**config.mk**
```make
export PLATFORM = asap7
export DESIGN_NAME = chip_scheduler
export DESIGN_NICKNAME = d
export VERILOG_FILES = /design/src/rtl/chip_pkg.sv /design/src/rtl/chip_scheduler.sv
export SDC_FILE = /design/constraint.sdc
export NUM_CORES = 1
export LEC_CHECK = 0
export ABC_CLOCK_PERIOD_IN_PS = 360
export BUFFER_PORTS_ARGS = -buffer_cell BUFx4_ASAP7_75t_R
export CAP_MARGIN = 25
export CORE_ASPECT_RATIO = 0.75
export CORE_UTILIZATION = 25
export CORNER = BC
export CTS_CLUSTER_DIAMETER = 25
export CTS_CLUSTER_SIZE = 24
export DETAILED_ROUTE_END_ITERATION = 10
export HOLD_SLACK_MARGIN = 10.0
export SYNTH_ARGS = -nofsm -noshare
export SYNTH_HDL_FRONTEND = slang
export SYNTH_SLANG_ARGS = --single-unit
```
**constraint.sdc**
```tcl
# times in ps, capacitances in fF
create_clock -name clock -period 360 [get_ports clock]
set_input_delay 18 -clock clock [delete_from_list [all_inputs] [get_ports clock]]
set_output_delay 18 -clock clock [all_outputs]
set_load 2 [all_outputs]
```
**src/rtl/chip_pkg.sv**
```systemverilog
// Shared definitions for the chip scheduler: state encoding, default sizes
// and the slot-index width helper.
package chip_pkg;

  localparam int NPROC_DEF  = 4;
  localparam int STEP_W_DEF = 16;

  typedef enum logic [2:0] {
    S_IDLE,
    S_INIT,
    S_RUN,
    S_CHECK,
    S_DONE
  } state_t;

  // A single process still needs a one-bit slot counter.
  function automatic int idx_width(input int n);
    return (n > 1) ? $clog2(n) : 1;
  endfunction

endpackage

```
**src/rtl/chip_scheduler.sv**
```systemverilog
// Round-robin step scheduler: grants each process one slot per step, then
// checks the stop flags and the step limit before starting the next step.
module chip_scheduler
  import chip_pkg::*;
#(
  parameter int NPROC  = NPROC_DEF,
  parameter int STEP_W = STEP_W_DEF
) (
  input  logic                clock,
  input  logic                resetN,
  input  logic                start,
  input  logic [STEP_W-1:0]   maxSteps,
  input  logic [NPROC-1:0]    procStop,
  output logic                init,
  output logic [NPROC-1:0]    enable,
  output logic [3:0]          processCurrent,
  output logic signed [STEP_W:0] step,
  output logic                stepDone,
  output logic                running,
  output logic                done,
  output logic                returnCode,
  output logic [NPROC-1:0]    stopMask
);

  localparam int IDX_W = idx_width(NPROC);
  localparam logic [IDX_W-1:0] LAST_SLOT = IDX_W'(NPROC - 1);
  localparam logic [NPROC-1:0] FIRST_GRANT = NPROC'(1);

  state_t                r_state;
  logic [IDX_W-1:0]      r_slot;
  logic [STEP_W-1:0]     r_max;
  logic signed [STEP_W:0] r_step;
  logic                  r_init;
  logic [NPROC-1:0]      r_enable;
  logic                  r_step_done;
  logic                  r_running;
  logic                  r_done;
  logic                  r_return_code;
  logic [NPROC-1:0]      r_stop_mask;

  logic [STEP_W:0]       w_step_inc;
  logic                  w_limit_hit;

  // step is never negative in CHECK, so the limit test is a plain unsigned compare.
  assign w_step_inc  = $unsigned(r_step) + {{STEP_W{1'b0}}, 1'b1};
  assign w_limit_hit = (w_step_inc >= {1'b0, r_max});

  always_ff @(posedge clock or negedge resetN) begin
    if (!resetN) begin
      r_state       <= S_IDLE;
      r_slot        <= '0;
      r_max         <= '0;
      r_step        <= '0;
      r_init        <= 1'b0;
      r_enable      <= '0;
      r_step_done   <= 1'b0;
      r_running     <= 1'b0;
      r_done        <= 1'b0;
      r_return_code <= 1'b0;
      r_stop_mask   <= '0;
    end else begin
      r_step_done <= 1'b0;
      case (r_state)
        S_IDLE, S_DONE: begin
          if (start) begin
            r_state       <= S_INIT;
            r_max         <= maxSteps;
            r_stop_mask   <= '0;
            r_return_code <= 1'b0;
            r_init        <= 1'b1;
            r_step        <= '1;
            r_running     <= 1'b1;
            r_done        <= 1'b0;
          end
        end
        S_INIT: begin
          r_init <= 1'b0;
          if (r_max == '0) begin
            r_state       <= S_DONE;
            r_return_code <= 1'b1;
            r_running     <= 1'b0;
            r_done        <= 1'b1;
          end else begin
            r_state  <= S_RUN;
            r_step   <= '0;
            r_slot   <= '0;
            r_enable <= FIRST_GRANT;
          end
        end
        S_RUN: begin
          if (r_slot == LAST_SLOT) begin
            r_state     <= S_CHECK;
            r_enable    <= '0;
            r_step_done <= 1'b1;
          end else begin
            r_slot   <= r_slot + 1'b1;
            r_enable <= r_enable << 1;
          end
        end
        S_CHECK: begin
          // A process stop outranks the step limit.
          if (|procStop) begin
            r_state       <= S_DONE;
            r_return_code <= 1'b0;
            r_stop_mask   <= procStop;
            r_running     <= 1'b0;
            r_done        <= 1'b1;
          end else if (w_limit_hit) begin
            r_state       <= S_DONE;
            r_return_code <= 1'b1;
            r_stop_mask   <= '0;
            r_running     <= 1'b0;
            r_done        <= 1'b1;
          end else begin
            r_state  <= S_RUN;
            r_step   <= $signed(w_step_inc);
            r_slot   <= '0;
            r_enable <= FIRST_GRANT;
          end
        end
        default: r_state <= S_IDLE;
      endcase
    end
  end

  assign init           = r_init;
  assign enable         = r_enable;
  assign processCurrent = 4'(r_slot);
  assign step           = r_step;
  assign stepDone       = r_step_done;
  assign running        = r_running;
  assign done           = r_done;
  assign returnCode     = r_return_code;
  assign stopMask       = r_stop_mask;

endmodule

```
* Word-level counts from Yosys, hierarchy flattened
Index checks and enable logic that the tools add are counted.
Cells by class: add/sub/neg operators 2, reductions and logical operators 16, equal/unequal tests 13, multiplexer cells 40, magnitude comparators 1
Operators with widths (count):
- 2-to-1 mux 17 bit | 4
- case mux 17 bit (3 select lines) | 1
- 2-to-1 mux 4 bit | 7
- adder 17 x 1 -> 17 bit, second input constant | 1
- greater-or-equal comparator 17 x 16 -> 1 bit | 1
- zero test 16 bit | 1
- 2-to-1 mux 3 bit | 5
- != test 2 bit, second input constant | 7
- case mux 3 bit (4 select lines) | 1
- case mux 4 bit (3 select lines) | 1
- 2-to-1 mux 1 bit | 11
- AND reduction 5 bit | 2
- case mux 1 bit (3 select lines) | 3
- 2-to-1 mux 2 bit | 4
- case mux 4 bit (2 select lines) | 1
- AND reduction 4 bit | 2
- equality test 3 x 2 -> 1 bit, second input constant | 2
- case mux 2 bit (3 select lines) | 1
- AND reduction 2 bit | 3
- nonzero test 3 bit | 2
- nonzero test 2 bit | 2
- OR reduction 4 bit | 1
- equality test 3 x 1 -> 1 bit, second input constant | 1
- equality test 3 bit, second input constant | 1
- other kinds (7) | 7
Word-level totals: output and inout bits 34, logic and storage cells 83, input port bits 23, bits in registers 51

* Longest topological paths before layout
Gate-level depths: netlist of run 1.
depth after elaboration 5, gate-level depth with buffers 14, gate-level depth less buffers 10

* Least setup slack after synthesis of run 1
OpenSTA, ideal clock, no wires.
path type reg2reg, start register r_step[3] (netlist: step[3]), end register r_step[2] (netlist: step[2]), clock period less this slack 339.6 ps, cell stages (with the launch flop) 15, arrival 324.3 ps, library setup time 15.2 ps, required time 344.8 ps, setup slack 20.4 ps, cell sequence DFFASRHQNx1 > BUFx6f > OR4x2 > BUFx6f > OR3x2 > OR2x2 > AO33x2 > OR3x1 > AO31x2 > AO31x2 > AO211x2 > BUFx6f > BUFx12f > AO21x1 > AOI22x1
Between the ends: word-level cells in the longest chain between the ends 4
Ends and longest elaborated chain:
- from (decl) | line chip_scheduler.sv:32 | logic signed [STEP_W:0] r_step;
- from (signal assigned) | line chip_scheduler.sv:116 | r_step <= $signed(w_step_inc);
- adder 17 x 1 -> 17 bit | line chip_scheduler.sv:45 | assign w_step_inc = $unsigned(r_step) + {{STEP_W{1'b0}}, 1'b1};
- greater-or-equal comparator 17 x 16 -> 1 bit | line chip_scheduler.sv:46 | assign w_limit_hit = (w_step_inc >= {1'b0, r_max});
- != test 2 bit (no line)
- AND reduction 5 bit (no line)
No other way between the ends. A chain may end at the register's enable or synchronous reset.

* Worst setup path after layout of run 1
start register r_step[8] (netlist: step[8]), end register r_step[2] (netlist: step[2])
The elaborated chain is that of the path after synthesis.

==> metrics, run 1 <==
Fin. Hold Viols=0; clock latency on the worst-skew pair=45 ps; fin crit share=0.978; Least-Margin Pin Slew=200 ps; commonest non-fill, non-tap cell in the layout=BUFx4; Max-Cap Viols=0; routability cong.=0.573; routed length on M2=478 um; Antenna Cells=0; Core Rows=44; Setup Viol. Count Final=0; worst vdd ir=3890 uV; fmax=2840 MHz; pin count of the biggest net entering global routing=52; Req. time, crit path=392 ps; DRT Pass-1 Iters=3; HPWL Detailed=846 um; Clock Tree Root=BUFx4; Sink Count=51; post-synthesis compound-gate area fraction=0.245; Crit path max-delay family=simple AND/OR/NAND/NOR gates; CTS tree=done; #FFs+latches synth=51; critical path's largest stage delay=53 ps; vias per inst=6.54; Mapped Avg Cell Area=0.142 um^2; Post-Synthesis Cells=342; min cycle time layout=352 ps; setup TNS=0 ps; die width=18.1 um; drt total wl=1130 um; Clock transition at path regs=21 ps; post-route DRC violation count=0; Slew HR=0.374; CTS Buffer Depth=2; fraction of layout cells with a size suffix above 1=0.382; H-tree levels=2; post-synthesis adder-cell area fraction=0.00270; crit end category=register; vias in the first global route=3552; num ports=57; pins over their slew limit=0; Setup CP Type=reg2reg; WL/cell=1.97 um; detailed router's first-iteration violation count=77; synthesized cell area=48.7 um^2; CP startpoint kind=register; first-pass GRT wire length=1800 um; main combinational cell family by area after synthesis=compound AO/OA/AOI/OAI gates; M3 Routed Length=512 um; status=completed; core region area=191 um^2; CP max-delay cell=OR5x2; XOR/XNOR Fraction of Synth Area=0.0533; Distinct cells, synth=44; Layout area overhead=26.6%; Starting Density=0.255; commonest non-fill, non-tap cells in the layout=BUFx4 (59), DFFASRHQNx1 (51), TIEHIx1 (51); asr flop ratio synth=1.00; DP Cell Count=528; sequential element share of the synthesized area=0.397; TritonCTS buffer count=5; fin nets=509; Arr. time, crit path=384 ps; worst-path cell chain=OR4x2 > OR3x2 > OR5x2 > XNOR2x1 > NAND2x1 > AO221x1 > AO31x2 > AO211x2 > NOR2x2 > BUFx6f > AOI22x1; worst min path class=in2reg; WP buf/inv=1; ANT nets after route=0; warnings from Yosys=1; simple-gate portion of the synthesized area=0.203; die area=255 um^2; GRT overflow=0; die height=14.1 um; Pwr per Cell Area=25500 nW/um^2; leakage power=33.6 nW; vias=3758; Buffers on Ports=54; Clock Skews=2.45 ps; M4 WL=100 um; setup repair after global routing missed its margin=no; critical path peak fanout=16; overall routing resource usage=0.0558; prevailing post-synth register cell=DFFASRHQNx1; final std cells w/o fill=575
[tightest hold or removal path, stage by stage]
cell and delay, ps:
BUFx2 10, BUFx4 17, BUFx2 12, AO21x1 14
[logic make-up after synthesis]
| family | after synthesis |
|---|---|
| xor+xnor | 16 |
| simple gates | 102 |
| other cells | 2 |
| flops | 51 |
| compound gates | 101 |
| fa+ha+maj | 1 |
| buf+inv | 69 |
[report_power, final]
part | total [mW] | internal [mW] | switching, mW | leakage, nW
Sequential | 0.451 | 0.341 | 0.110 | 5.97
Clock | 0.132 | 0.0620 | 0.0703 | 0.728
Combinational | 0.988 | 0.513 | 0.475 | 26.9
Total | 1.57 | 0.917 | 0.655 | 33.6
[flip-flops by register name, indices dropped and copies added (netlist names)]
signal,flops
enable,4
init,1
stepDone,1
r_slot,2
r_max,16
done,1
running,1
stopMask,4
r_state,3
returnCode,1
step,17
[stage by stage]
step	util	instance area [um^2]	setup WS [ps]	hold WS, ps	power, mW
finish	0.323	61.6	8.06	12.2	1.57
global route	0.323	61.6	1.90	10.1	1.63
CTS	0.323	61.6	9.63	10.7	1.58
detailed placement	0.304	57.8	13.5	37.3	1.44
global placement	0.304	57.8	21.6	37.5	1.43
floorplan	-	50.9	20.4	1.10	1.27
[synthesized netlist by cell type, types with 3 or more instances]
master       number  area [um^2]
DFFASRHQNx1      51         19.3
INVx1            45         1.97
AO21x1           38         3.32
NAND2x1          18         1.57
AOI22x1          16         2.33
AND3x1           13         1.14
NOR2x1           13         1.14
OR2x2            11        0.962
XNOR2x2          11         1.76
BUFx2            10        0.729
BUFx6f           10         1.46
OR3x1            10        0.875
AND2x2            9        0.787
OA21x2            9        0.919
OAI21x1           8        0.933
OR3x2             7        0.714
AO32x1            6        0.700
AOI21x1           5        0.583
AND4x1            4        0.408
NAND3x1           4        0.642
OA211x2           4        0.467
OR4x2             4        0.467
AO221x1           3        0.437
NOR3x1            3        0.481
OAI22x1           3        0.437
XOR2x2            3        0.481
[final timing paths]
path	start	end	slack [ps]	cells after the start
worst max-delay path	step[8]	step[2]	8	11
worst min-delay path	maxSteps[5]	r_max[5]	12	4
worst max register to register	step[8]	step[2]	8	11
worst min register to register	init	init	39	1
max in group asynchronous	resetN	r_max[13]	287	3
min in group asynchronous	resetN	r_max[4]	21	3
[cell type report]
cell class | instances | area, um^2
fillers | 931 | 129
multi-input cells | 220 | 24.6
flip-flops and latches | 51 | 19.3
repair buffers | 110 | 9.96
well taps | 88 | 2.57
tie cells | 53 | 2.32
inverters | 45 | 1.97
clock buffers | 8 | 0.933
[repair_timing]
action / 4_1_cts / 5_1_grt
setup buffers: 0 / 0
resized for setup: 0 / 1
setup endpoints to repair: 0 / 6
hold buffers: 39 / 0
endpoints found under the hold margin: 74 / 0
[metal layers]
metal  global-route usage  part of all wire  vias to the layer above
M7                      0                 0                        -
M1                      -                 -                     1407
M6                      0                 0                        0
M3                  0.103              0.45                      228
M5                 0.0169             0.035                        0
M4                 0.0185             0.088                       36
M2                  0.135              0.42                     2087
(Power assumes the default switching activity.)
==> inputs of run 2 (changes only) <==
REMOVE_ABC_BUFFERS = 1   (was not set)
==> run 2 against run 1 <==
Fmax rose by 0.58%. Cell count fell by 0.17%. Sequential share of layout area rose by 0.12 points. Power fell by 1.4%. Register-to-register slack improved by 2 ps. Sequential power barely moved. Global-route usage barely moved. Setup slack improved by 2.0 ps. Critical path depth did not move. Combinational power rose by 0.7%. Cell area fell by 0.38%. Highest routed layer unchanged.
==> metrics, run 2 (synthesized netlist as in run 1, its figures left out) <==
Starting Density=0.255; crit path launch=step[8]; fin nets=510; Core Util, Final=0.322; worst vdd ir=4180 uV; first-pass GRT wire length=1790 um; post-route DRC violation count=0; DRT Pass-1 Iters=3; CTS Buffer Depth=2; Clock transition at path regs=21 ps; fmax=2860 MHz; fraction of layout cells with a size suffix above 1=0.381; TritonCTS buffer count=5; vias=3731; core region area=191 um^2; Buffers on Ports=54; Sequential Area=19.3 um^2; vias in the first global route=3565; Least-Margin Pin Slew=204 ps; GRT overflow=0; worst min path class=in2reg; ANT nets after route=0; Sink Count=51; setup repair after global routing missed its margin=no; Setup CP Type=reg2reg; fin crit share=0.972; CTS tree=done; HPWL Detailed=840 um; Core Rows=44; routability cong.=0.569; Pwr Total=1.55 mW; critical path peak fanout=19; overall routing resource usage=0.0555; clock latency on the worst-skew pair=44 ps; Place WS=10.1 ps; Arr. time, crit path=381 ps; commonest non-fill, non-tap cell in the layout=BUFx4; Hold Path Depth=4; combinational group share of total power=0.642; Layout area overhead=26.2%; pin count of the biggest net entering global routing=52; HP Start=maxSteps[11]; drt total wl=1130 um; Slew HR=0.361; min cycle time layout=350 ps; reg2reg path depth=11; Pwr per Cell Area=25200 nW/um^2; H-tree levels=2; reg2reg start=step[8]; sequential share of power=0.291; CP startpoint kind=register; Antenna Cells=0; Max-Cap Viols=0; Req. time, crit path=391 ps; die height=14.1 um; clock share of power=0.066; routed length on M2=463 um; Layout fillers=906; detailed router's first-iteration violation count=94; Clock Skews=2.76 ps; die area=255 um^2; M3 Routed Length=537 um; cell internal pwr=0.895 mW; NetSw=0.655 mW; r2r setup slk=10 ps; worst flop-to-flop path endpoint=step[1]; Switching Fraction=0.422; post-CTS setup buffers=0; status=completed; vias per inst=6.50; max FFs per register=17; M4 WL=90 um; Fin. Hold Viols=0; area of the multi-input gates=24.6 um^2; Setup Viol. Count Final=0; die width=18.1 um; pins over their slew limit=0; crit end category=register; leakage power=33.4 nW; final worst slack=10.1 ps; num ports=57; setup TNS=0 ps; hold path endpoint=r_max[11]; Clock Tree Root=BUFx4; commonest non-fill, non-tap cells in the layout=BUFx4 (59), DFFASRHQNx1 (51), TIEHIx1 (51); WL/cell=1.96 um
==> run 2: changes by cell type in the layout (fill, tap and decap cells not counted) <==
cell / before / now
BUFx4f: 0 / 1
BUFx8: 2 / 0
==> run 2: metal layers <==
layer / share of wire / track usage / vias up
M2: 0.41 / 0.132 / 2077
M5: 0.030 / 0.0135 / 0
M3: 0.48 / 0.108 / 198
M1: - / - / 1407
M6: 0 / 0 / 0
M4: 0.080 / 0.0171 / 49
M7: 0 / 0 / -
==> run 2: worst max-delay path: stages (launching register included) <==
cell and delay [ps]:
DFFASRHQNx1 46, OR4x2 33, OR3x2 33, OR5x2 53, XNOR2x1 21, NAND2x1 12
AO221x1 25, AO31x2 23, AO211x2 26, BUFx4f 27, AO21x1 19, OR3x1 12
==> run 2: how the worst max path moves through the flow <==
stage                to  slack, ps  depth (start not counted)
5_1_grt         step[1]          3                         11
2_1_floorplan  step[11]        -65                         10
6_report        step[1]         10                         11
3_3_place_gp    step[1]         15                         11
4_1_cts         step[1]          5                         11
3_5_place_dp    step[1]         10                         11
==> run 2: power by group through the flow <==
stage	Clock (mW)	Sequential (mW)	Combinational, mW
2_1_floorplan	0	0.465	0.729
3_3_place_gp	0	0.456	0.978
3_5_place_dp	0	0.459	0.985
4_1_cts	0.105	0.452	0.997
5_1_grt	0.111	0.460	1.04
6_report	0.103	0.452	0.995
==> run 2: final cells by class <==
cell class / instances / share of cell area
clock buffers: 6 / 0.00950
inverters: 45 / 0.0321
well taps: 88 / 0.0418
multi-input cells: 220 / 0.400
repair buffers: 111 / 0.164
tie cells: 53 / 0.0378
flip-flops and latches: 51 / 0.315
==> run 2: timing repair <==
item / CTS / global route
gates resized for setup: 0 / 2
setup endpoints to repair: 0 / 6
hold buffers: 39 / 0
hold endpoints to repair: 74 / 0
==> run 2: through the flow <==
step           instance area [um^2]  hold slack, ps  instances
2_1_floorplan                  48.2            1.10        369
3_3_place_gp                   57.9            38.3        529
3_5_place_dp                   57.9            38.6        529
4_1_cts                        61.4            12.0        574
5_1_grt                        61.4            11.1        574
6_report                       61.4            13.3        574
==> inputs of run 3 (changes only) <==
--- a/config.mk
+++ b/config.mk
@@ -8,5 +8,4 @@
 export ABC_CLOCK_PERIOD_IN_PS = 360
 export BUFFER_PORTS_ARGS = -buffer_cell BUFx4_ASAP7_75t_R
-export CAP_MARGIN = 25
 export CORE_ASPECT_RATIO = 0.75
 export CORE_UTILIZATION = 25
==> constraint.sdc (replaced) <==
# times in ps, capacitances in fF
create_clock -name clock -period 360 [get_ports clock]
set_input_delay 0 -clock clock [delete_from_list [all_inputs] [get_ports clock]]
set_output_delay 0 -clock clock [all_outputs]
set_load 2 [all_outputs]
==> run 3 against run 2 <==
Count of clock-buffer cells in the layout unchanged. Clock power about the same. Non-clock buffer count up 42. Cell area up 5.0%. Cell count up 7.3%. Register-to-register slack about the same. Sequential power about the same. Sequential cell count unchanged. Sequential share of layout area down 1.5 points. Wire length up 3.2%. Critical path type unchanged. Clock skew up 0.54 ps. First-iteration DRC count down 9.6%.
==> metrics, run 3 (synthesized netlist as in run 1, its figures left out) <==
Hold Slack=14.7 ps; Pwr per Cell Area=24800 nW/um^2; CP startpoint kind=register; Core Util, Final=0.338; worst vdd ir=4230 uV; vias=3875; Place WS=10.1 ps; commonest non-fill, non-tap cell in the layout=BUFx2; leakage power=35.4 nW; Core Rows=44; num ports=57; Least-Margin Pin Slew=178 ps; setup TNS=0 ps; Clock Tree Root=BUFx4; Arr. time, crit path=381 ps; vias in the first global route=3790; pin count of the biggest net entering global routing=52; fraction of layout cells with a size suffix above 1=0.430; die height=14.1 um; Clock Skews=3.29 ps; CTS tree=done; final worst slack=10.5 ps; worst min path class=in2reg; post-route DRC violation count=0; status=completed; reg2reg path depth=11; crit end category=register; WP buf/inv=1; Hold Path Depth=6; Clock transition at path regs=21 ps; min cycle time layout=350 ps; routability cong.=0.569; fin crit share=0.971; fmax=2860 MHz; Sink Count=51; first-pass GRT wire length=1860 um; Crit path max-delay family=simple AND/OR/NAND/NOR gates; core region area=191 um^2; fin area=64.5 um^2; TritonCTS buffer count=5; die width=18.1 um; detailed router's first-iteration violation count=85; Pwr Total=1.60 mW; CP Depth=11; Antenna Cells=0; CTS Buffer Depth=2; pins over their slew limit=0; HPWL Detailed=840 um; Slew HR=0.444; vias per inst=6.29; placed cell areas=57.9 um^2; critical path's largest stage delay=53 ps; DP Cell Count=529; post-CTS setup buffers=0; clock latency on the worst-skew pair=45 ps; ANT nets after route=0; Starting Density=0.255; Max-Cap Viols=0; Fin. Hold Viols=0; CP max-delay cell=OR5x2; max FFs per register=17; H-tree levels=2; commonest non-fill, non-tap cells in the layout=BUFx2 (82), BUFx4 (59), DFFASRHQNx1 (51), TIEHIx1 (51), INVx1 (45); critical path peak fanout=19; drt total wl=1160 um; GRT overflow=0; WL/cell=1.89 um; worst-path cell chain=OR4x2 > OR3x2 > OR5x2 > XNOR2x1 > NAND2x1 > AO221x1 > AO31x2 > AO211x2 > BUFx4f > AO21x1 > OR3x1; Setup Viol. Count Final=0; overall routing resource usage=0.0574; die area=255 um^2; Setup CP Type=reg2reg; fin nets=552; Buffers on Ports=54; Layout area overhead=32.4%; final std cells w/o fill=616; setup repair after global routing missed its margin=no; Req. time, crit path=391 ps; DRT Pass-1 Iters=4
[run 3: layer usage]
layer | share of wire | wire (um) | global-route usage | up-vias
M6 | 0 | 0 | 0 | 0
M2 | 0.41 | 476 | 0.134 | 2139
M4 | 0.082 | 95 | 0.0168 | 47
M1 | - | - | - | 1491
M3 | 0.48 | 553 | 0.114 | 198
M7 | 0 | 0 | 0 | -
M5 | 0.031 | 36 | 0.0144 | 0
[run 3: timing repair]
action	in CTS	in global routing
setup endpoints to repair	0	5
resized for setup	0	2
endpoints found under the hold margin	76	0
hold buffers	81	0
[run 3: where the power goes]
part	internal (mW)	switching, mW
sequential	0.341	0.111
clock	0.0373	0.0659
combinational	0.552	0.490
[run 3: path summary, 6_finish.rpt]
check | startpoint | endpoint | slack, ps
max in group asynchronous | resetN | r_max[15] | 310
min in group asynchronous | resetN | r_max[5] | 16
hold / removal | start | r_state[2] | 15
setup / recovery | step[8] | step[1] | 10
setup reg to reg | step[8] | step[1] | 10
hold reg to reg | init | init | 39
[run 3: worst reg2reg max path: stages, from the launching register on]
cell         delay [ps]
DFFASRHQNx1          46
OR4x2                34
OR3x2                33
OR5x2                54
XNOR2x1              22
NAND2x1              12
AO221x1              25
AO31x2               23
AO211x2              26
BUFx4f               27
AO21x1               24
OR3x1                12
[run 3: final cells by class]
type | instances | area [um^2]
Fill cell | 925 | 126
Multi-Input combinational cell | 220 | 24.6
Sequential cell | 51 | 19.3
Timing Repair Buffer | 153 | 13.1
Tap cell | 88 | 2.57
Tie cell | 53 | 2.32
Inverter | 45 | 1.97
Clock buffer | 6 | 0.583
